The PDK used here is IHP SG13G2 with a modified .lib file: the timing, capacitance and power values were changed, while the .lef, .gds and wire RC files are unchanged. All results below are for the modified .lib, and differ from what the original PDK gives.

`src/rtl/scan_chain_driver.sv`:
```
// ---------------------------------------------------------------------------
// scan_chain_driver
//
// Tester-side controller for one scan chain of negative-edge scan flops.
// A run shifts PATTERN into the chain MSB first, fires one functional
// capture cycle, then unloads the chain while shifting FILL in. The captured
// response comes back as a parallel word on RESPONSE.
//
// Parameters
//   CHAIN_LEN : number of scan cells (N >= 2)
//   FILL      : value driven on SI while the chain is unloaded
//
// Ports
//   CLK       in   rising-edge clock (same net as the chain clock)
//   RSTB      in   synchronous active-low reset
//   START     in   run request, only looked at in IDLE
//   ABORT     in   cancel the current run (no effect in IDLE)
//   PATTERN   in   load pattern, copied when START is accepted
//   SO        in   chain scan-out (Q of cell N-1)
//   SE        out  scan enable to every cell
//   SI        out  scan-in to cell 0
//   BUSY      out  high in SHIFT, CAPTURE and UNLOAD
//   DONE      out  one-cycle pulse, RESPONSE is fresh in that cycle
//   RESPONSE  out  captured chain contents of the last completed run
//   DBG_STATE out  current FSM state (IDLE encodes as 0)
//
// Handshake: START is a level sampled on a rising edge while the FSM is
// IDLE; the edge that sees START=1 in IDLE is the acceptance edge. There is
// no queueing -- START seen in any other state is dropped. DONE is a
// single-cycle strobe with no acknowledge.
//
// Timing (T = acceptance edge): the cycle after edge T is SHIFT cycle 1.
// SHIFT occupies N cycles, CAPTURE 1, UNLOAD N, DONE 1, then IDLE. All
// outputs come straight from flops. The chain samples on the falling edge,
// so SE/SI get half a cycle of setup and SO half a cycle to settle.
// ---------------------------------------------------------------------------
module scan_chain_driver #(
  parameter int   CHAIN_LEN = 16,
  parameter logic FILL      = 1'b0
) (
  input  logic                 CLK,
  input  logic                 RSTB,
  input  logic                 START,
  input  logic                 ABORT,
  input  logic [CHAIN_LEN-1:0] PATTERN,
  input  logic                 SO,
  output logic                 SE,
  output logic                 SI,
  output logic                 BUSY,
  output logic                 DONE,
  output logic [CHAIN_LEN-1:0] RESPONSE,
  output logic [2:0]           DBG_STATE
);

  // Counter only ever holds 0..N-1; this width also fits N itself.
  localparam int               CNT_W    = $clog2(CHAIN_LEN + 1);
  localparam logic [CNT_W-1:0] CNT_LAST = CNT_W'(CHAIN_LEN - 1);

  localparam logic [2:0] S_IDLE    = 3'd0;
  localparam logic [2:0] S_SHIFT   = 3'd1;
  localparam logic [2:0] S_CAPTURE = 3'd2;
  localparam logic [2:0] S_UNLOAD  = 3'd3;
  localparam logic [2:0] S_DONE    = 3'd4;

  // State and datapath registers
  logic [2:0]           r_state;
  logic [CNT_W-1:0]     r_cnt;
  logic [CHAIN_LEN-1:0] r_load;
  logic [CHAIN_LEN-1:0] r_resp_sh;
  logic [CHAIN_LEN-1:0] r_response;
  logic                 r_se;
  logic                 r_si;
  logic                 r_busy;
  logic                 r_done;

  // Next-state values
  logic [2:0]           w_state_nxt;
  logic [CNT_W-1:0]     w_cnt_nxt;
  logic [CHAIN_LEN-1:0] w_load_nxt;
  logic [CHAIN_LEN-1:0] w_resp_sh_nxt;
  logic [CHAIN_LEN-1:0] w_response_nxt;
  logic                 w_si_nxt;
  logic                 w_se_nxt;
  logic                 w_busy_nxt;
  logic                 w_done_nxt;
  logic                 w_sample;
  logic                 w_cnt_last;

  assign w_cnt_last = (r_cnt == CNT_LAST);

  // -------------------------------------------------------------------------
  // Next-state logic
  // -------------------------------------------------------------------------
  always_comb begin
    w_state_nxt    = r_state;
    w_cnt_nxt      = r_cnt;
    w_load_nxt     = r_load;
    w_response_nxt = r_response;
    w_si_nxt       = 1'b0;
    w_sample       = 1'b0;

    if (ABORT && (r_state != S_IDLE)) begin
      // Abort beats every other transition; nothing is sampled or published.
      w_state_nxt = S_IDLE;
      w_cnt_nxt   = '0;
    end else begin
      case (r_state)
        S_IDLE: begin
          if (START) begin
            w_state_nxt = S_SHIFT;
            w_cnt_nxt   = '0;
            // The MSB goes out in the first SHIFT cycle, so the load
            // register holds the remaining bits already left-justified.
            w_si_nxt    = PATTERN[CHAIN_LEN-1];
            w_load_nxt  = {PATTERN[CHAIN_LEN-2:0], 1'b0};
          end
        end

        S_SHIFT: begin
          if (w_cnt_last) begin
            w_state_nxt = S_CAPTURE;
            w_cnt_nxt   = '0;
          end else begin
            w_cnt_nxt   = r_cnt + CNT_W'(1);
            w_si_nxt    = r_load[CHAIN_LEN-1];
            w_load_nxt  = {r_load[CHAIN_LEN-2:0], 1'b0};
          end
        end

        S_CAPTURE: begin
          // The chain captured on the falling edge inside this cycle, so SO
          // already shows cell N-1: that is response sample 1.
          w_state_nxt = S_UNLOAD;
          w_cnt_nxt   = '0;
          w_si_nxt    = FILL;
          w_sample    = 1'b1;
        end

        S_UNLOAD: begin
          if (w_cnt_last) begin
            // All N samples are in (the last UNLOAD edge takes none).
            w_state_nxt    = S_DONE;
            w_cnt_nxt      = '0;
            w_response_nxt = r_resp_sh;
          end else begin
            w_cnt_nxt = r_cnt + CNT_W'(1);
            w_si_nxt  = FILL;
            w_sample  = 1'b1;
          end
        end

        S_DONE: begin
          w_state_nxt = S_IDLE;
        end

        default: begin
          w_state_nxt = S_IDLE;
          w_cnt_nxt   = '0;
        end
      endcase
    end

    // Samples arrive cell N-1 first, so shifting in at the LSB leaves
    // cell i at bit i once all N are collected.
    if (w_sample) begin
      w_resp_sh_nxt = {r_resp_sh[CHAIN_LEN-2:0], SO};
    end else begin
      w_resp_sh_nxt = r_resp_sh;
    end

    w_se_nxt   = (w_state_nxt == S_SHIFT) || (w_state_nxt == S_UNLOAD);
    w_busy_nxt = (w_state_nxt == S_SHIFT) || (w_state_nxt == S_CAPTURE) ||
                 (w_state_nxt == S_UNLOAD);
    w_done_nxt = (w_state_nxt == S_DONE);
  end

  // -------------------------------------------------------------------------
  // Registers
  // -------------------------------------------------------------------------
  always_ff @(posedge CLK) begin
    if (!RSTB) begin
      r_state    <= S_IDLE;
      r_cnt      <= '0;
      r_load     <= '0;
      r_resp_sh  <= '0;
      r_response <= '0;
      r_se       <= 1'b0;
      r_si       <= 1'b0;
      r_busy     <= 1'b0;
      r_done     <= 1'b0;
    end else begin
      r_state    <= w_state_nxt;
      r_cnt      <= w_cnt_nxt;
      r_load     <= w_load_nxt;
      r_resp_sh  <= w_resp_sh_nxt;
      r_response <= w_response_nxt;
      r_se       <= w_se_nxt;
      r_si       <= w_si_nxt;
      r_busy     <= w_busy_nxt;
      r_done     <= w_done_nxt;
    end
  end

  assign SE        = r_se;
  assign SI        = r_si;
  assign BUSY      = r_busy;
  assign DONE      = r_done;
  assign RESPONSE  = r_response;
  assign DBG_STATE = r_state;

endmodule

```
`config.mk`:
```
export PLATFORM = ihp-sg13g2
export DESIGN_NAME = scan_chain_driver
export DESIGN_NICKNAME = d
export VERILOG_FILES = /design/src/rtl/scan_chain_driver.sv
export SDC_FILE = /design/constraint.sdc
export NUM_CORES = 1
export LEC_CHECK = 0
export BUFFER_PORTS_ARGS = -buffer_cell sg13g2_buf_2
export CORE_MARGIN = 17
export CORE_UTILIZATION = 40
export CTS_CLUSTER_DIAMETER = 150
export DETAILED_ROUTE_END_ITERATION = 10
export LIB_FILES = /design/modified/sg13g2_stdcell_typ_1p20V_25C.lib
export PLACE_DENSITY = 0.69
export SYNTH_ARGS = -nofsm -noshare
export SYNTH_HDL_FRONTEND = slang
export SYNTH_SLANG_ARGS = --single-unit
```
`constraint.sdc`:
```
create_clock -name CLK -period 1.65 [get_ports CLK]
set_input_delay 0.165 -clock CLK [delete_from_list [all_inputs] [get_ports CLK]]
set_output_delay 0.165 -clock CLK [all_outputs]
set_load 0.02 [all_outputs]
```
`ihp-sg13g2_excerpts/config.mk`:
```
# Some lines of ihp-sg13g2/config.mk
# A value set with ?= is a default, which the design's own settings replace.
export DONT_USE_CELLS += \
sg13g2_lgcp_1 \
sg13g2_sighold \
sg13g2_slgcp_1 \
sg13g2_dfrbp_2
export MIN_ROUTING_LAYER    ?= Metal2
export MAX_ROUTING_LAYER    ?= Metal5
```
`ihp-sg13g2_excerpts/tech.lef`:
```
# Some lines of ihp-sg13g2/lef/sg13g2_tech.lef
LAYER Metal2
  TYPE ROUTING ;
  DIRECTION VERTICAL ;
  PITCH 0.48 ;
  WIDTH 0.20 ;
END Metal2
LAYER Metal3
  TYPE ROUTING ;
  DIRECTION HORIZONTAL ;
  PITCH 0.42 ;
  WIDTH 0.20 ;
END Metal3
LAYER Metal4
  TYPE ROUTING ;
  DIRECTION VERTICAL ;
  PITCH 0.48 ;
  WIDTH 0.20 ;
END Metal4
LAYER Metal5
  TYPE ROUTING ;
  DIRECTION HORIZONTAL ;
  PITCH 0.42 ;
  WIDTH 0.20 ;
END Metal5
# Some lines of ihp-sg13g2/lef/sg13g2_stdcell.lef
SITE CoreSite
  CLASS CORE ;
  SIZE 0.48 BY 3.78 ;
END CoreSite
```
`ihp-sg13g2_excerpts/setRC.tcl`:
```
# Some lines of ihp-sg13g2/setRC.tcl
# kohm/um and pF/um, for estimates until the routed wires are extracted.
set_layer_rc -layer Metal2 -resistance 2.53519E-03 -capacitance 1.69121E-04
set_layer_rc -layer Metal3 -resistance 1.54329E-03 -capacitance 1.82832E-04
set_layer_rc -layer Metal4 -resistance 6.31424E-04 -capacitance 1.66454E-04
set_layer_rc -layer Metal5 -resistance 6.84051E-04 -capacitance 8.57431E-05
set_wire_rc -signal -resistance 2.07259E-03 -capacitance 1.73072E-04
set_wire_rc -clock -resistance 2.48603E-03 -capacitance 1.44812E-04
```
`ihp-sg13g2_excerpts/modified/cells.lib`:
```
/* Modified .lib (not the original IHP SG13G2 values) */
/* Excerpt of the modified library that the flow read. It holds, for a selection of cell families,
   the type with the most total area after synthesis of run 1. It also covers part of the worst
   setup path after synthesis of run 1. Delay tables are given for some arcs of that path, cut to
   the rows and columns near its slews and loads. Where several tables fit an arc's edges, the
   slowest sets its delay; tables that set no delay on this path are left out. The other tables are
   samples, cut to their first index points. Everything else is left out. */
/* /design/modified/sg13g2_stdcell_typ_1p20V_25C.lib (modified) */
library (sg13g2_stdcell_typ_1p20V_25C) {
  delay_model : table_lookup;
  capacitive_load_unit (1,pf);
  leakage_power_unit : "1pW";
  time_unit : "1ns";
  voltage_unit : "1V";
  nom_voltage : 1.2;
  power_lut_template (POWER_7x7ds1) {
    variable_1 : input_transition_time;
    variable_2 : total_output_net_capacitance;
  }
  lu_table_template (TIMING_DELAY_7x7ds1) {
    variable_1 : input_net_transition;
    variable_2 : total_output_net_capacitance;
  }
  power_lut_template (passive_POWER_7x1ds1) {
    variable_1 : input_transition_time;
  }
  cell (sg13g2_a221oi_1) {
    area : 14.5152;
    cell_leakage_power : 164.17;
    pin (Y) {
      direction : "output";
      function : "!((A1*A2)+(B1*B2)+C1)";
      max_capacitance : 0.3;
      timing () {
        related_pin : "A1";
        timing_sense : negative_unate;
        timing_type : combinational;
        cell_rise (TIMING_DELAY_7x7ds1) {
          index_1 ("0.0186, 0.0966, 0.174");
          index_2 ("0.001, 0.0234, 0.039");
          values ( \
            "0.107858, 0.310424, 0.44937", \
            "0.136488, 0.341178, 0.48047", \
            "0.156359, 0.364361, 0.503949" \
          );
        }
      }
    }
    pin (A1) {
      direction : "input";
      capacitance : 0.00222491;
      rise_capacitance : 0.00220594;
      fall_capacitance : 0.00224389;
    }
    pin (A2) {
      direction : "input";
      capacitance : 0.00225185;
      rise_capacitance : 0.00228807;
      fall_capacitance : 0.00221564;
    }
    pin (B1) {
      direction : "input";
      capacitance : 0.0021934;
      rise_capacitance : 0.00218716;
      fall_capacitance : 0.00219964;
    }
    pin (B2) {
      direction : "input";
      capacitance : 0.00226544;
      rise_capacitance : 0.00231394;
      fall_capacitance : 0.00221696;
    }
    pin (C1) {
      direction : "input";
      capacitance : 0.00214193;
      rise_capacitance : 0.00220003;
      fall_capacitance : 0.00208382;
    }
  }
  cell (sg13g2_and2_1) {
    area : 9.072;
    cell_leakage_power : 225.68;
    pin (X) {
      direction : "output";
      function : "(A*B)";
      max_capacitance : 0.3;
    }
    pin (A) {
      direction : "input";
      capacitance : 0.00223745;
      rise_capacitance : 0.00223905;
      fall_capacitance : 0.00223585;
    }
    pin (B) {
      direction : "input";
      capacitance : 0.00223179;
      rise_capacitance : 0.00227876;
      fall_capacitance : 0.00218481;
    }
  }
  cell (sg13g2_and2_2) {
    area : 10.8864;
    pin (X) {
      direction : "output";
      function : "(A*B)";
      max_capacitance : 0.6;
      timing () {
        related_pin : "B";
        timing_sense : positive_unate;
        timing_type : combinational;
        cell_rise (TIMING_DELAY_7x7ds1) {
          index_1 ("0.0186, 0.0966");
          index_2 ("0.001, 0.0468");
          values ( \
            "0.0889732, 0.169145", \
            "0.123586, 0.204484" \
          );
        }
      }
    }
    pin (A) {
      direction : "input";
      capacitance : 0.002234;
      rise_capacitance : 0.00223752;
      fall_capacitance : 0.00223047;
    }
    pin (B) {
      direction : "input";
      capacitance : 0.00224683;
      rise_capacitance : 0.00229804;
      fall_capacitance : 0.00219563;
    }
  }
  cell (sg13g2_buf_1) {
    area : 7.2576;
    cell_leakage_power : 206.293;
    pin (X) {
      direction : "output";
      function : "A";
      max_capacitance : 0.3;
    }
    pin (A) {
      direction : "input";
      capacitance : 0.00217285;
      rise_capacitance : 0.00220102;
      fall_capacitance : 0.00214469;
    }
  }
  cell (sg13g2_buf_4) {
    area : 14.5152;
    pin (X) {
      direction : "output";
      function : "A";
      max_capacitance : 1.2;
      timing () {
        related_pin : "A";
        timing_sense : positive_unate;
        timing_type : combinational;
        cell_fall (TIMING_DELAY_7x7ds1) {
          index_1 ("0.0186, 0.0966");
          index_2 ("0.001, 0.0936");
          values ( \
            "0.0530779, 0.107649", \
            "0.0848683, 0.140297" \
          );
        }
      }
    }
    pin (A) {
      direction : "input";
      capacitance : 0.00355406;
      rise_capacitance : 0.00370483;
      fall_capacitance : 0.00340331;
    }
  }
  cell (sg13g2_dfrbpq_1) {
    area : 48.9888;
    cell_leakage_power : 816.826;
    pin (Q) {
      direction : "output";
      function : "IQ";
      max_capacitance : 0.3;
      timing () {
        related_pin : "CLK";
        timing_sense : non_unate;
        timing_type : rising_edge;
        cell_rise (TIMING_DELAY_7x7ds1) {
          index_1 ("0.0186, 0.0966");
          index_2 ("0.001, 0.0234, 0.039");
          values ( \
            "0.157875, 0.223772, 0.267521", \
            "0.195822, 0.262299, 0.306165" \
          );
        }
      }
    }
    pin (CLK) {
      direction : "input";
      capacitance : 0.00191108;
      rise_capacitance : 0.00204885;
      fall_capacitance : 0.00175034;
      internal_power () {
        rise_power (passive_POWER_7x1ds1) {
          index_1 ("0.0186, 0.0966");
          values ( \
            "0.0150236, 0.0144983" \
          );
        }
      }
    }
    pin (D) {
      direction : "input";
      capacitance : 0.000979538;
      rise_capacitance : 0.000972576;
      fall_capacitance : 0.000986507;
    }
    pin (RESET_B) {
      direction : "input";
      capacitance : 0.0035098;
      rise_capacitance : 0.00351665;
      fall_capacitance : 0.00350408;
    }
    ff (IQ,IQN) {
      clear : "RESET_B'";
      clocked_on : "CLK";
      next_state : "D";
    }
  }
  cell (sg13g2_inv_1) {
    area : 5.4432;
    cell_leakage_power : 100.805;
    pin (Y) {
      direction : "output";
      function : "!(A)";
      max_capacitance : 0.3;
      timing () {
        related_pin : "A";
        timing_sense : negative_unate;
        timing_type : combinational;
        cell_rise (TIMING_DELAY_7x7ds1) {
          index_1 ("0.0186, 0.0966");
          index_2 ("0.001, 0.0234, 0.039");
          values ( \
            "0.0240607, 0.0993294, 0.14992", \
            "0.0466051, 0.149033, 0.20164" \
          );
        }
      }
    }
    pin (A) {
      direction : "input";
      capacitance : 0.00206456;
      rise_capacitance : 0.00210182;
      fall_capacitance : 0.00202731;
    }
  }
  cell (sg13g2_mux2_1) {
    area : 18.144;
    cell_leakage_power : 359.655;
    pin (X) {
      direction : "output";
      function : "(!S*A0)+(S*A1)";
      max_capacitance : 0.3;
      timing () {
        related_pin : "S";
        timing_sense : negative_unate;
        timing_type : combinational;
        when : "(A0 * !A1)";
        cell_rise (TIMING_DELAY_7x7ds1) {
          index_1 ("0.0186, 0.0966");
          index_2 ("0.001, 0.0234, 0.039");
          values ( \
            "0.13983, 0.223613, 0.276469", \
            "0.180124, 0.264033, 0.316906" \
          );
        }
      }
      internal_power () {
        related_pin : "S";
        rise_power (POWER_7x7ds1) {
          index_1 ("0.0186, 0.0966, 0.174");
          index_2 ("0.001, 0.0234");
          values ( \
            "0.0127075, 0.0132403", \
            "0.0125796, 0.0130854", \
            "0.0125359, 0.0129426" \
          );
        }
      }
    }
    pin (A0) {
      direction : "input";
      capacitance : 0.00214102;
      rise_capacitance : 0.00217372;
      fall_capacitance : 0.00210832;
    }
    pin (A1) {
      direction : "input";
      capacitance : 0.00222115;
      rise_capacitance : 0.00225371;
      fall_capacitance : 0.00218859;
    }
    pin (S) {
      direction : "input";
      capacitance : 0.00388874;
      rise_capacitance : 0.00392437;
      fall_capacitance : 0.0038531;
    }
  }
  cell (sg13g2_nand3b_1) {
    area : 12.7008;
    cell_leakage_power : 156.048;
    pin (Y) {
      direction : "output";
      function : "!(!A_N*B*C)";
      max_capacitance : 0.3;
      timing () {
        related_pin : "A_N";
        timing_sense : positive_unate;
        timing_type : combinational;
        cell_rise (TIMING_DELAY_7x7ds1) {
          index_1 ("0.0186, 0.0966, 0.174");
          index_2 ("0.001, 0.0234, 0.039");
          values ( \
            "0.0582024, 0.12667, 0.172602", \
            "0.0936478, 0.162786, 0.208873", \
            "0.116158, 0.185765, 0.231913" \
          );
        }
      }
    }
    pin (A_N) {
      direction : "input";
      capacitance : 0.00188918;
      rise_capacitance : 0.00191464;
      fall_capacitance : 0.0018637;
    }
    pin (B) {
      direction : "input";
      capacitance : 0.00252713;
      rise_capacitance : 0.00261697;
      fall_capacitance : 0.00243727;
    }
    pin (C) {
      direction : "input";
      capacitance : 0.00254136;
      rise_capacitance : 0.00264448;
      fall_capacitance : 0.00243825;
    }
  }
  cell (sg13g2_nor2_1) {
    area : 7.2576;
    cell_leakage_power : 92.8743;
    pin (Y) {
      direction : "output";
      function : "!(A+B)";
      max_capacitance : 0.3;
    }
    pin (A) {
      direction : "input";
      capacitance : 0.00203726;
      rise_capacitance : 0.00201816;
      fall_capacitance : 0.00205635;
    }
    pin (B) {
      direction : "input";
      capacitance : 0.00195577;
      rise_capacitance : 0.00200516;
      fall_capacitance : 0.00190638;
    }
  }
  cell (sg13g2_nor2b_1) {
    area : 9.072;
    pin (Y) {
      direction : "output";
      function : "!(A+!B_N)";
      max_capacitance : 0.3;
      timing () {
        related_pin : "B_N";
        timing_sense : positive_unate;
        timing_type : combinational;
        cell_rise (TIMING_DELAY_7x7ds1) {
          index_1 ("0.0966, 0.174");
          index_2 ("0.001, 0.0234");
          values ( \
            "0.150763, 0.338889", \
            "0.181594, 0.369978" \
          );
        }
      }
    }
    pin (A) {
      direction : "input";
      capacitance : 0.00195873;
      rise_capacitance : 0.00200824;
      fall_capacitance : 0.00190922;
    }
    pin (B_N) {
      direction : "input";
      capacitance : 0.00151817;
      rise_capacitance : 0.00153841;
      fall_capacitance : 0.00149795;
    }
  }
  cell (sg13g2_o21ai_1) {
    area : 9.072;
    cell_leakage_power : 139.304;
    pin (Y) {
      direction : "output";
      function : "!((A1+A2)*B1)";
      max_capacitance : 0.3;
      timing () {
        related_pin : "A1";
        timing_sense : negative_unate;
        timing_type : combinational;
        cell_rise (TIMING_DELAY_7x7ds1) {
          index_1 ("0.0186, 0.0966, 0.174");
          index_2 ("0.001, 0.0234, 0.039");
          values ( \
            "0.0501311, 0.16772, 0.248238", \
            "0.0715112, 0.192024, 0.272754", \
            "0.085413, 0.212824, 0.293849" \
          );
        }
      }
      internal_power () {
        related_pin : "B1";
        rise_power (POWER_7x7ds1) {
          index_1 ("0.0186, 0.0966");
          index_2 ("0.001, 0.0234, 0.039");
          values ( \
            "0.0024166, 0.00314943, 0.00313855", \
            "0.00219775, 0.00281263, 0.00286824" \
          );
        }
      }
    }
    pin (A1) {
      direction : "input";
      capacitance : 0.00236009;
      rise_capacitance : 0.00242493;
      fall_capacitance : 0.00229524;
    }
    pin (A2) {
      direction : "input";
      capacitance : 0.00233842;
      rise_capacitance : 0.00246928;
      fall_capacitance : 0.00220756;
    }
    pin (B1) {
      direction : "input";
      capacitance : 0.00224674;
      rise_capacitance : 0.00230973;
      fall_capacitance : 0.00218375;
    }
  }
  cell (sg13g2_or2_1) {
    area : 9.072;
    cell_leakage_power : 175.789;
    pin (X) {
      direction : "output";
      function : "(A+B)";
      max_capacitance : 0.3;
      timing () {
        related_pin : "A";
        timing_sense : positive_unate;
        timing_type : combinational;
        cell_rise (TIMING_DELAY_7x7ds1) {
          index_1 ("0.0186, 0.0966, 0.174");
          index_2 ("0.001, 0.0234, 0.039");
          values ( \
            "0.0445297, 0.0966494, 0.130961", \
            "0.073889, 0.126422, 0.160776", \
            "0.0928226, 0.146043, 0.180364" \
          );
        }
      }
    }
    pin (A) {
      direction : "input";
      capacitance : 0.00180219;
      rise_capacitance : 0.00179529;
      fall_capacitance : 0.00180908;
    }
    pin (B) {
      direction : "input";
      capacitance : 0.0016769;
      rise_capacitance : 0.00171474;
      fall_capacitance : 0.00163905;
    }
  }
  cell (sg13g2_tiehi) {
    area : 7.2576;
    cell_leakage_power : 87.0991;
    pin (L_HI) {
      direction : "output";
      function : "1";
    }
  }
  cell (sg13g2_xnor2_1) {
    area : 14.5152;
    cell_leakage_power : 262.935;
    pin (Y) {
      direction : "output";
      function : "!(A^B)";
      max_capacitance : 0.3;
      timing () {
        related_pin : "A";
        timing_sense : non_unate;
        timing_type : combinational;
        cell_rise (TIMING_DELAY_7x7ds1) {
          index_1 ("0.0186, 0.0966, 0.174");
          index_2 ("0.001, 0.0234");
          values ( \
            "0.0446048, 0.15286", \
            "0.067189, 0.179238", \
            "0.0812187, 0.202021" \
          );
        }
      }
    }
    pin (A) {
      direction : "input";
      capacitance : 0.00556557;
      rise_capacitance : 0.00559843;
      fall_capacitance : 0.00553271;
    }
    pin (B) {
      direction : "input";
      capacitance : 0.00503743;
      rise_capacitance : 0.00505851;
      fall_capacitance : 0.00501634;
    }
  }
}
```
Results with the modified .lib:
== Use of the excerpt's cells after synthesis of run 1 ==
Instances and area
  dfrbpq_1: number 57, area of all instances 2792.4 µm²
  mux2_1: number 17, area of all instances 308.4 µm²
  o21ai_1: number 33, area of all instances 299.4 µm²
  a221oi_1: number 14, area of all instances 203.2 µm²
  and2_1: number 22, area of all instances 199.6 µm²
  nand3b_1: number 14, area of all instances 177.8 µm²
  nor2_1: number 23, area of all instances 166.9 µm²
  buf_1: number 16, area of all instances 116.1 µm²
  buf_4: number 2, area of all instances 29.0 µm²
  xnor2_1: number 2, area of all instances 29.0 µm²
  inv_1: number 5, area of all instances 27.2 µm²
  nor2b_1: number 2, area of all instances 18.1 µm²
  or2_1: number 2, area of all instances 18.1 µm²
  and2_2: number 1, area of all instances 10.9 µm²
  tiehi: number 1, area of all instances 7.3 µm²
  types not in the excerpt (15): number 70, area of all instances 662.3 µm²
  all cells: number 281, area of all instances 5065.8 µm²

== Cell delays on the worst setup path before layout of run 1 ==
OpenSTA, ideal clock, no wires.
Start of the path
  path type: register to register
  launch clock arrival: 0.0000 ns
Arc by arc
  dfrbpq_1: arc CLK->Q, transitions rise->rise, input transition 0.0000 ns, fanout 6, load capacitance 0.0316 pF, arc delay 0.2374 ns, output arrival 0.2374 ns
  nor2b_1: arc B_N->Y, transitions rise->rise, input transition 0.1371 ns, fanout 2, load capacitance 0.0050 pF, arc delay 0.2002 ns, output arrival 0.4377 ns
  and2_2: arc B->X, transitions rise->rise, input transition 0.0896 ns, fanout 4, load capacitance 0.0133 pF, arc delay 0.1421 ns, output arrival 0.5798 ns
  nor2_2: arc A->Y, transitions rise->fall, input transition 0.0478 ns, fanout 1, load capacitance 0.0034 pF, arc delay 0.0524 ns, output arrival 0.6322 ns
  buf_4: arc A->X, transitions fall->fall, input transition 0.0318 ns, fanout 7, load capacitance 0.0312 pF, arc delay 0.0763 ns, output arrival 0.7085 ns
  buf_8: arc A->X, transitions fall->fall, input transition 0.0329 ns, fanout 10, load capacitance 0.0385 pF, arc delay 0.0706 ns, output arrival 0.7792 ns
  mux2_1: arc S->X, transitions fall->rise, input transition 0.0258 ns, fanout 1, load capacitance 0.0010 pF, arc delay 0.1434 ns, output arrival 0.9226 ns
At the end point
  arrival time: 0.9226 ns
  data required time: 1.5296 ns
  path slack: 0.6070 ns

Results with the modified .lib:
==> out/qor.txt, run 1 <==
======================================================================================
Result of the run ....................................................... finished, violations left
Violations in the final reports ......................................... max-fanout violations
Final RePlAce weighted congestion .......................................        0.471
Post-layout power .......................................................    0.00388 W
Die X-Extent ............................................................  147 microns
Least-Margin Pin Slew ...................................................       243 ps
Area of the mapped netlist .............................................. 0.00507 sq mm
Maximum number of pins on one net before global-route repair ............           17
Avg Cell Area, Syn ......................................................   18.0 sq um
Die area ................................................................ 0.0215 sq mm
Total routing usage reported by global routing ..........................        5.62%
Root Driver ............................................................. sg13g2_buf_4
Final Cycle Share .......................................................        80.8%
Antenna violations before repair ........................................            0
Top library cells by usage in the layout, fill and taps aside ........... 57 x sg13g2_dfrbpq_1, 57 x sg13g2_tiehi, 44 x sg13g2_buf_2
Longest Clk Path Bufs ...................................................            2
Worst R2R Setup Slack ...................................................       320 ps
Final-report hold violation count .......................................            0
Core region area ........................................................ 0.0123 sq mm
Global route overflow ...................................................            0
WL/cell ................................................................. 20.3 microns
Dominant cells by area after synthesis .................................. sg13g2_dfrbpq_1 55%, sg13g2_mux2_1 6.1%, sg13g2_o21ai_1 5.9%
Mapped Cells ............................................................          281
Power share of the combinational group ..................................         4.1%
CP Capture Type .........................................................         flop
Clock Skews .............................................................      2.06 ps
Floorplan row count .....................................................           29
Post-route minimum period ...............................................      1330 ps
Kind of start point of the critical path ................................         flop
IO Count ................................................................           44
Distinct cell type count of the synthesized netlist .....................           30
Reg-to-Reg Start ........................................................ DBG_STATE[2]$_SDFF_PN0_
Via count of the first global-routing pass ..............................         2326
Power per cell area .....................................................  621 mW/mm^2
Vias after detailed routing .............................................         2181
Share of the synthesized area in the top cell type ......................        55.1%
Vertical extent of the die ..............................................  147 microns
Timing-limited maximum frequency ........................................    0.750 GHz
RSZ-0062 raised after global routing ....................................        false
Clock slew at the register clock pins of the worst setup and hold paths .        20 ps
Number of buffers created by CTS ........................................           17
Remaining number of nets flagged by the antenna check after routing .....            0
Flip-flop and latch count after synthesis ...............................           57
Vias per Instance .......................................................         5.37
Maximum Capacitance Violations ..........................................            0
Sequential area share after synthesis ...................................        55.1%
PostCTS Resize Cnt ......................................................            0
Total Negative Setup Slacks .............................................         0 ps
H-tree depth reported by CTS ............................................            4
Max-fanout violation count ..............................................            1
Critical Path Fanout Max ................................................            8
Yosys warns .............................................................            1
Total Routed Length .....................................................      8.23 mm
Port Buffer Count .......................................................           43
Clock network fraction of total power ...................................        28.3%
Effective utilization at floorplan ......................................        41.3%
Endpoint of the worst-slack reg-to-reg timing path ...................... r_resp_sh[11]$_SDFFE_PN0P_
Final Util ..............................................................        51.0%
Area growth from synthesis to final layout ..............................        23.5%
Internal power summed over all cells ....................................    0.00345 W
Tap cells ...............................................................            0
Arr. time, crit path ....................................................      1480 ps
Sw frac .................................................................        11.3%
Hold path endpoint ...................................................... RESPONSE[7]$_SDFFE_PN0P_
Portion of total power attributed to sequential cells ...................        67.7%
Post-layout instance area ............................................... 0.00625 sq mm
Cell Area, Placed ....................................................... 0.00582 sq mm
Post-CTS setup repair buffer count ......................................            0
Cell depth of the worst hold path .......................................            3
R2R cell count ..........................................................            6
Clock latency of the later-clocked register in the worst-skew pair ......       270 ps
Min-Delay Startpoint ....................................................         RSTB
Path type of the worst setup path ....................................... flop to flop
Net Sw Power ............................................................   0.000438 W
First-iteration detailed-routing DRC count ..............................          146
Share of final-layout standard cells stronger than drive strength 1 .....        16.3%
# hold bufs at CTS ......................................................            0
Tightest Hold Check Type ................................................ primary input to flop
Number of failing setup endpoints in the final timing report ............            0
Library cell occupying the most area in the post-synthesis netlist ...... sg13g2_dfrbpq_1
DP Wirelength ...........................................................      6.27 mm
Antenna cell count ......................................................            0
Data required time at the worst endpoint ................................      1790 ps
Number of optimization iterations in the first detailed-route pass ......            4
Peak supply drop ........................................................      8.65 mV
Global-route wire length before repair ..................................      13.6 mm
Residual DRC count ......................................................            0
Max-slew violations .....................................................            0
Clock tree from TritonCTS ...............................................        built
Final-stage net count ...................................................          422
Sinks on Clock Net ......................................................           57
Worst slew margin .......................................................        90.3%
Pleak ...................................................................       617 nW
======================================================================================
[worst max-delay path, stage by stage, from the launching register on]
cell and delay (ps):
sg13g2_dfrbpq_1 190, sg13g2_buf_1 100, sg13g2_nor2_1 170, sg13g2_nand2_1 90
sg13g2_nor2_2 230, sg13g2_buf_1 200, sg13g2_mux2_1 230
[worst max path at each step]
stage / startpoint / to / slack (ps) / depth (start not counted)
final: DBG_STATE[2]$_SDFF_PN0_ / r_resp_sh[11]$_SDFFE_PN0P_ / 320 / 6
after global routing: DBG_STATE[2]$_SDFF_PN0_ / r_resp_sh[11]$_SDFFE_PN0P_ / 160 / 6
after CTS: DBG_STATE[2]$_SDFF_PN0_ / r_resp_sh[11]$_SDFFE_PN0P_ / 290 / 6
after detailed placement: DBG_STATE[2]$_SDFF_PN0_ / r_resp_sh[11]$_SDFFE_PN0P_ / 310 / 6
after global placement: DBG_STATE[2]$_SDFF_PN0_ / r_resp_sh[9]$_SDFFE_PN0P_ / 370 / 6
after floorplan: SE$_SDFF_PN0_ / r_resp_sh[15]$_SDFFE_PN0P_ / 610 / 6
[cell type report]
cell class | instances | area, sq um
multi-input cells | 194 | 2010
repair buffers | 69 | 581
clock buffers | 17 | 392
fillers | 700 | 6010
tie cells | 57 | 414
inverters | 5 | 27.2
flip-flops and latches | 57 | 2790
clock inverters | 7 | 38.1
[cells in the mapped netlist]
cell / instances
sg13g2_and2_1: 22
sg13g2_xor2_1: 1
sg13g2_nand3_1: 19
sg13g2_or3_1: 1
sg13g2_buf_2: 4
sg13g2_buf_1: 16
sg13g2_nand2_1: 20
sg13g2_nand3b_1: 14
sg13g2_mux2_1: 17
sg13g2_or2_1: 2
sg13g2_nor3_2: 1
sg13g2_nand2b_1: 7
sg13g2_buf_8: 2
sg13g2_dfrbpq_1: 57
sg13g2_nand2_2: 1
sg13g2_and2_2: 1
sg13g2_nor3_1: 3
sg13g2_a221oi_1: 14
sg13g2_and4_1: 1
sg13g2_xnor2_1: 2
sg13g2_inv_1: 5
sg13g2_nor2b_1: 2
sg13g2_buf_4: 2
sg13g2_tiehi: 1
sg13g2_o21ai_1: 33
sg13g2_nor2_1: 23
sg13g2_nand4_1: 2
sg13g2_a21oi_1: 5
sg13g2_and3_1: 1
sg13g2_nor2_2: 2
[power groups by stage]
| stage | Clock, W | Combinational [W] | Sequential [W] |
|---|---|---|---|
| after global placement | 0 | 0.000155 | 0.00265 |
| after CTS | 0.00113 | 0.000158 | 0.00263 |
| after detailed placement | 0 | 0.000157 | 0.00265 |
| after floorplan | 0 | 0.000115 | 0.00264 |
| final | 0.00110 | 0.000159 | 0.00263 |
| after global routing | 0.00120 | 0.000179 | 0.00263 |
[state kept, by name (all words and copies together) (netlist names)]
| name | cells |
|---|---|
| DBG_STATE | 2 |
| RESPONSE | 16 |
| r_cnt | 5 |
| r_resp_sh | 16 |
| r_load | 15 |
| BUSY | 1 |
| SI | 1 |
| SE | 1 |
[through the flow]
stage	setup WS, ps	hold WS (ps)	cells
6_report	316	83.3	406
4_1_cts	290	73.1	406
3_5_place_dp	311	266	382
3_3_place_gp	365	263	382
5_1_grt	162	74.6	406
2_1_floorplan	607	254	337
[cell families (layout without fill, tap and decap cells)]
| kind of cell | after synthesis | count (layout) | synth area share [%] |
|---|---|---|---|
| compound gates | 52 | 52 | 10.8 |
| mux | 17 | 17 | 6.09 |
| other cells | 1 | 57 | 0.143 |
| flops | 57 | 57 | 55.1 |
| buf+inv | 29 | 98 | 5.05 |
| xor+xnor | 3 | 3 | 0.860 |
| simple gates | 122 | 122 | 21.9 |
[layer usage]
metal	global-route usage [%]	wire (microns)	vias to the layer above
Metal5	0	0	-
Metal4	0	137	0
Metal3	8.85	3540	34
Metal2	14.3	4550	939
Metal1	-	-	1208
No activity file was read; power rests on OpenSTA's default activity.
==> inputs of run 2 (changes only) <==
==> constraint.sdc (replaced) <==
create_clock -name CLK -period 1.3 [get_ports CLK]
set_input_delay 0.13 -clock CLK [delete_from_list [all_inputs] [get_ports CLK]]
set_output_delay 0.13 -clock CLK [all_outputs]
set_load 0.02 [all_outputs]
Results with the modified .lib:
==> out/qor.txt, run 2 (synthesized netlist as in run 1, its figures left out) <==
========================================================================================
Clock tree from TritonCTS .................................................        built
H-tree depth reported by CTS ..............................................            4   unchanged
Critical Path Fanout Max ..................................................            8   unchanged
Core region area .......................................................... 0.0123 sq mm   unchanged
WL/cell ................................................................... 20.8 microns   +2.5%
Final-stage net count .....................................................          426   +0.95%
Max-fanout violation count ................................................            1   unchanged
Floorplan row count .......................................................           29   unchanged
Pleak .....................................................................       613 nW   -0.76%
Least-Margin Pin Slew .....................................................       228 ps   -14.8 ps
Longest Clk Path Bufs .....................................................            2   unchanged
Tightest Hold Check Type .................................................. primary input to flop
Number of buffers created by CTS ..........................................           17   unchanged
Power per cell area .......................................................  782 mW/mm^2   +26%
Max-slew violations .......................................................            0   unchanged
Number of gates on the worst path with buffers counted ....................            5   -1
Number of failing setup endpoints in the final timing report ..............            0   unchanged
Area growth from synthesis to final layout ................................        24.7%
Antenna violations before repair ..........................................            0   unchanged
IO Count ..................................................................           44   unchanged
Sinks on Clock Net ........................................................           57   unchanged
CP Capture Type ...........................................................         flop
R2R cell count ............................................................            5   -1
RSZ-0062 raised after global routing ......................................        false
Cell Chain, Critical Path ................................................. nor2_2 > nand2_2 > o21ai_1 > buf_1 > a221oi_1
Min-Delay Startpoint ......................................................   PATTERN[0]
Arr. time, crit path ......................................................      1260 ps   -220 ps
Slowest cell delay on critical path .......................................       240 ps   about the same
Share of final-layout standard cells stronger than drive strength 1 .......        17.1%   +0.82 points
First-iteration detailed-routing DRC count ................................          164   +12%
Via count of the first global-routing pass ................................         2362   +1.5%
Worst R2R Setup Slack .....................................................       180 ps   -140 ps
Post-route minimum period .................................................      1120 ps   -211 ps
Vias after detailed routing ...............................................         2179   -0.092%
Violations in the final reports ........................................... max-fanout violations
Result of the run ......................................................... finished, violations left
Timing-limited maximum frequency ..........................................    0.890 GHz   +19%
Clock Skews ...............................................................      4.89 ps   +2.83 ps
Maximum Capacitance Violations ............................................            0   unchanged
Path type of the worst setup path ......................................... flop to flop
Global route overflow .....................................................            0   unchanged
Die area .................................................................. 0.0215 sq mm   unchanged
Critical path endpoint .................................................... r_load[3]$_SDFFE_PN0P_
Die X-Extent ..............................................................  147 microns   unchanged
Peak supply drop ..........................................................      8.81 mV   +1.8%
Final-report hold violation count .........................................            0   unchanged
Final RePlAce weighted congestion .........................................        0.473   +0.34%
Vias per Instance .........................................................         5.31   -1.1%
Clock latency of the later-clocked register in the worst-skew pair ........       270 ps   about the same
Clock slew at the register clock pins of the worst setup and hold paths ...        20 ps   about the same
Crit path launch .......................................................... DBG_STATE[1]$_SDFF_PN0_
Port Buffer Count .........................................................           43   unchanged
DP Wirelength .............................................................      6.47 mm   +3.2%
PostCTS Resize Cnt ........................................................            0   unchanged
Residual DRC count ........................................................            0   unchanged
Endpoint of the worst-slack reg-to-reg timing path ........................ r_load[3]$_SDFFE_PN0P_
Number of buffer and inverter instances along the worst setup path ........            1   -1
Top library cells by usage in the layout, fill and taps aside ............. 57 x sg13g2_dfrbpq_1, 57 x sg13g2_tiehi, 46 x sg13g2_buf_2
Effective utilization at floorplan ........................................        41.3%   unchanged
Data required time at the worst endpoint ..................................      1430 ps   -360 ps
Final Cycle Share .........................................................        86.4%   +5.5 points
Non-filler cells in the finished layout ...................................          410   +0.99%
Total Negative Setup Slacks ...............................................         0 ps   unchanged
Total instance count after detailed placement .............................          384   +0.52%
Kind of start point of the critical path ..................................         flop
Fillers ...................................................................          708   +1.1%
Reg-to-Reg Start .......................................................... DBG_STATE[1]$_SDFF_PN0_
Total Routed Length .......................................................      8.52 mm   +3.5%
Cell at the slowest stage of the critical path ............................ sg13g2_dfrbpq_1
Maximum number of pins on one net before global-route repair ..............           17   unchanged
Worst slew margin .........................................................        90.9%   +0.59 points
Total routing usage reported by global routing ............................        5.92%   +0.29 points
Global-route wire length before repair ....................................      14.3 mm   +5.4%
Remaining number of nets flagged by the antenna check after routing .......            0   unchanged
Number of optimization iterations in the first detailed-route pass ........            4   unchanged
Antenna cell count ........................................................            0   unchanged
Tap cells .................................................................            0   unchanged
Root Driver ............................................................... sg13g2_buf_4
Vertical extent of the die ................................................  147 microns   unchanged
Category of cells accounting for the largest share of critical-path delay . compound AO/OA/AOI/OAI gates
========================================================================================
run 2: cell count changes in the layout (fill, tap and decap cells not counted), sizes merged:
| cell | before | now |
|---|---|---|
| buf | 86 | 90 |
run 2: layout make-up:
| type | instances | area, sq um | share of cell area (%) |
|---|---|---|---|
| tie cells | 57 | 414 | 6.55 |
| flip-flops and latches | 57 | 2790 | 44.2 |
| multi-input cells | 194 | 2010 | 31.8 |
| clock inverters | 7 | 38.1 | 0.603 |
| clock buffers | 17 | 392 | 6.20 |
| repair buffers | 73 | 646 | 10.2 |
| inverters | 5 | 27.2 | 0.431 |
run 2: report_power, final:
group | switching, W | internal (W)
Clock | 0.000446 | 0.000953
Sequential | 0.0000141 | 0.00332
Combinational | 0.000104 | 0.000101
run 2: layer usage:
layer / global-route usage [%] / share of wire, % / wire (microns) / vias to the layer above
Metal5: 0 / 0 / 0 / -
Metal4: 0.0644 / 0.86 / 73 / 0
Metal3: 9.18 / 43 / 3690 / 21
Metal2: 15.1 / 56 / 4760 / 938
Metal1: - / - / - / 1220
run 2: worst min path at each step:
stage,to,slack (ps),depth (start not counted)
after floorplan,r_load[1]$_SDFFE_PN0P_,240,2
after global placement,RESPONSE[11]$_SDFFE_PN0P_,260,2
after detailed placement,RESPONSE[8]$_SDFFE_PN0P_,270,2
after CTS,r_load[1]$_SDFFE_PN0P_,30,3
after global routing,r_load[1]$_SDFFE_PN0P_,30,3
final,r_load[1]$_SDFFE_PN0P_,50,3
run 2: timing repair:
item	in CTS	in global routing
setup buffers	0	2
endpoints found under the setup margin	0	1
hold buffers	0	0
run 2: worst reg2reg max path, delay by kind of cell, from the launching register on:
family | cells | stage delay, ps
AOI/OAI and AO/OA | 2 | 320
and+or+nand+nor | 2 | 250
DFF | 1 | 240
buffers and inverters | 1 | 180
run 2: stage by stage:
step	instance area, sq um	worst slack, ps	total power [W]	util [%]	hold slack, ps
detailed placement	5860	142	0.00356	47.8	266
floorplan	5470	257	0.00350	-	236
finish	6320	177	0.00494	51.5	45.1
CTS	6290	137	0.00498	51.3	33.7
global placement	5860	170	0.00356	47.8	264
global route	6320	29.8	0.00510	51.5	32.3
==> inputs of run 3 (changes only) <==
--- a/config.mk
+++ b/config.mk
@@ -6,12 +6,14 @@
 export NUM_CORES = 1
 export LEC_CHECK = 0
 export BUFFER_PORTS_ARGS = -buffer_cell sg13g2_buf_2
+export CELL_PAD_IN_SITES_DETAIL_PLACEMENT = 0
+export CELL_PAD_IN_SITES_GLOBAL_PLACEMENT = 1
 export CORE_MARGIN = 17
 export CORE_UTILIZATION = 40
 export CTS_CLUSTER_DIAMETER = 150
 export DETAILED_ROUTE_END_ITERATION = 10
 export LIB_FILES = /design/modified/sg13g2_stdcell_typ_1p20V_25C.lib
-export PLACE_DENSITY = 0.69
+export PLACE_DENSITY = 0.8
 export SYNTH_ARGS = -nofsm -noshare
 export SYNTH_HDL_FRONTEND = slang
 export SYNTH_SLANG_ARGS = --single-unit
Results with the modified .lib:
==> out/qor.txt, run 3 (synthesized netlist as in run 1, its figures left out) <==
======================================================================================
Total routing usage reported by global routing ..........................        5.71%   -0.20 points
Data required time at the worst endpoint ................................      1440 ps   about the same
Detailed-routed wire length on Metal4 ...................................  116 microns   +59%
RSZ-0062 raised after global routing ....................................        false
Global route overflow ...................................................            0   unchanged
Kind of start point of the critical path ................................         flop
Maximum number of pins on one net before global-route repair ............           17   unchanged
Core region area ........................................................ 0.0123 sq mm   unchanged
Antenna violations before repair ........................................            0   unchanged
Critical Path Fanout Max ................................................            8   unchanged
Final-stage net count ...................................................          424   -0.47%
Clock tree from TritonCTS ...............................................        built
PostCTS Resize Cnt ......................................................            0   unchanged
Floorplan row count .....................................................           29   unchanged
Remaining number of nets flagged by the antenna check after routing .....            0   unchanged
Metal3 WL post-DR .......................................................      3.58 mm   -2.9%
Tightest Hold Check Type ................................................ primary input to flop
Final-report hold violation count .......................................            0   unchanged
Max-slew violations .....................................................            0   unchanged
Worst slew margin .......................................................        90.7%   -0.19 points
Area growth from synthesis to final layout ..............................        23.8%
First-iteration detailed-routing DRC count ..............................          138   -16%
Maximum Capacitance Violations ..........................................            0   unchanged
H-tree depth reported by CTS ............................................            4   unchanged
Post-route minimum period ...............................................      1180 ps   +54.3 ps
Peak supply drop ........................................................      6.98 mV   -21%
Effective utilization at floorplan ......................................        41.3%   unchanged
Timing-limited maximum frequency ........................................    0.849 GHz   -4.6%
Sinks on Clock Net ......................................................           57   unchanged
# hold bufs at CTS ......................................................            0   unchanged
Least-Margin Pin Slew ...................................................       233 ps   +4.88 ps
Number of optimization iterations in the first detailed-route pass ......            4   unchanged
Top library cells by usage in the layout, fill and taps aside ........... 57 x sg13g2_dfrbpq_1, 57 x sg13g2_tiehi, 45 x sg13g2_buf_2
DP Wirelength ...........................................................      6.43 mm   -0.66%
Violations in the final reports ......................................... max-fanout violations
Final Util ..............................................................        51.1%   -0.40 points
Arr. time, crit path ....................................................      1320 ps   +60 ps
Clock latency of the later-clocked register in the worst-skew pair ......       260 ps   about the same
Register Area ........................................................... 0.00279 sq mm   unchanged
Area of the multi-input gates ........................................... 0.00201 sq mm   unchanged
Total Routed Length .....................................................      8.48 mm   -0.41%
Result of the run ....................................................... finished, violations left
Vias per Instance .......................................................         5.41   +1.9%
IO Count ................................................................           44   unchanged
WL/cell ................................................................. 20.8 microns   about the same
Share of final-layout standard cells stronger than drive strength 1 .....        16.4%   -0.65 points
Post-CTS setup repair buffer count ......................................            0   unchanged
Number of buffers created by CTS ........................................           17   unchanged
Longest Clk Path Bufs ...................................................            2   unchanged
Total Negative Setup Slacks .............................................         0 ps   unchanged
CP Capture Type .........................................................         flop
Port Buffer Count .......................................................           43   unchanged
Global-route wire length before repair ..................................      14.0 mm   -2.0%
Path type of the worst setup path ....................................... flop to flop
Die area ................................................................ 0.0215 sq mm   unchanged
Die X-Extent ............................................................  147 microns   unchanged
Power per cell area .....................................................  786 mW/mm^2   +0.60%
Max-fanout violation count ..............................................            1   unchanged
Number of failing setup endpoints in the final timing report ............            0   unchanged
Clock Skews .............................................................      2.13 ps   -2.76 ps
Final RePlAce weighted congestion .......................................        0.482   +1.9%
Pleak ...................................................................       607 nW   -0.99%
Final Cycle Share .......................................................        90.6%   +4.2 points
Routed Metal2 length ....................................................      4.79 mm   +0.61%
Via count of the first global-routing pass ..............................         2354   -0.34%
Worst hold slack ........................................................      43.7 ps   -1.42 ps
Antenna cell count ......................................................            0   unchanged
Root Driver ............................................................. sg13g2_buf_4
Post-layout instance area ............................................... 0.00627 sq mm   -0.78%
Clock slew at the register clock pins of the worst setup and hold paths .        20 ps   about the same
Vertical extent of the die ..............................................  147 microns   unchanged
Residual DRC count ......................................................            0   unchanged
Tap cells ...............................................................            0   unchanged
Vias after detailed routing .............................................         2209   +1.4%
Cell Area, Placed ....................................................... 0.00584 sq mm   -0.31%
Fillers .................................................................          728   +2.8%
======================================================================================
## run 3: metal layers
metal / vias to the layer above / global-route usage, % / part of all wire [%]
Metal1: 1217 / - / -
Metal2: 959 / 14.8 / 56
Metal3: 33 / 8.77 / 42
Metal4: 0 / 0 / 1.4
Metal5: - / 0 / 0
## run 3: worst paths after layout
path,start,to,slack (ps),depth (start not counted)
max,DBG_STATE[2]$_SDFF_PN0_,r_resp_sh[11]$_SDFFE_PN0P_,120,5
min,PATTERN[0],r_load[1]$_SDFFE_PN0P_,40,3
max reg2reg,DBG_STATE[2]$_SDFF_PN0_,r_resp_sh[11]$_SDFFE_PN0P_,120,5
min reg2reg,RESPONSE[13]$_SDFFE_PN0P_,RESPONSE[13]$_SDFFE_PN0P_,270,2
## run 3: power breakdown
group	internal, W	switching (W)
Clock	0.000952	0.000439
Combinational	0.000101	0.000104
Sequential	0.00332	0.0000138
## run 3: per-stage QoR
stage                     power [W]  setup slack (ps)  instances
after floorplan             0.00350               257        337
after global placement      0.00356               167        384
after detailed placement    0.00356               125        384
after CTS                   0.00498               115        408
after global routing        0.00508              25.0        408
final                       0.00493               123        408
## run 3: final cells by class
class / instances / share of cell area (%)
repair buffers: 71 / 9.52
tie cells: 57 / 6.60
inverters: 5 / 0.434
flip-flops and latches: 57 / 44.5
clock buffers: 17 / 6.25
clock inverters: 7 / 0.608
multi-input cells: 194 / 32.1
## run 3: critical path, cell delays in order, from the launching register on
cell	delay, ps
sg13g2_dfrbpq_1	210
sg13g2_nor2_1	170
sg13g2_nand2_1	90
sg13g2_nor2_2	160
sg13g2_buf_1	190
sg13g2_mux2_1	240
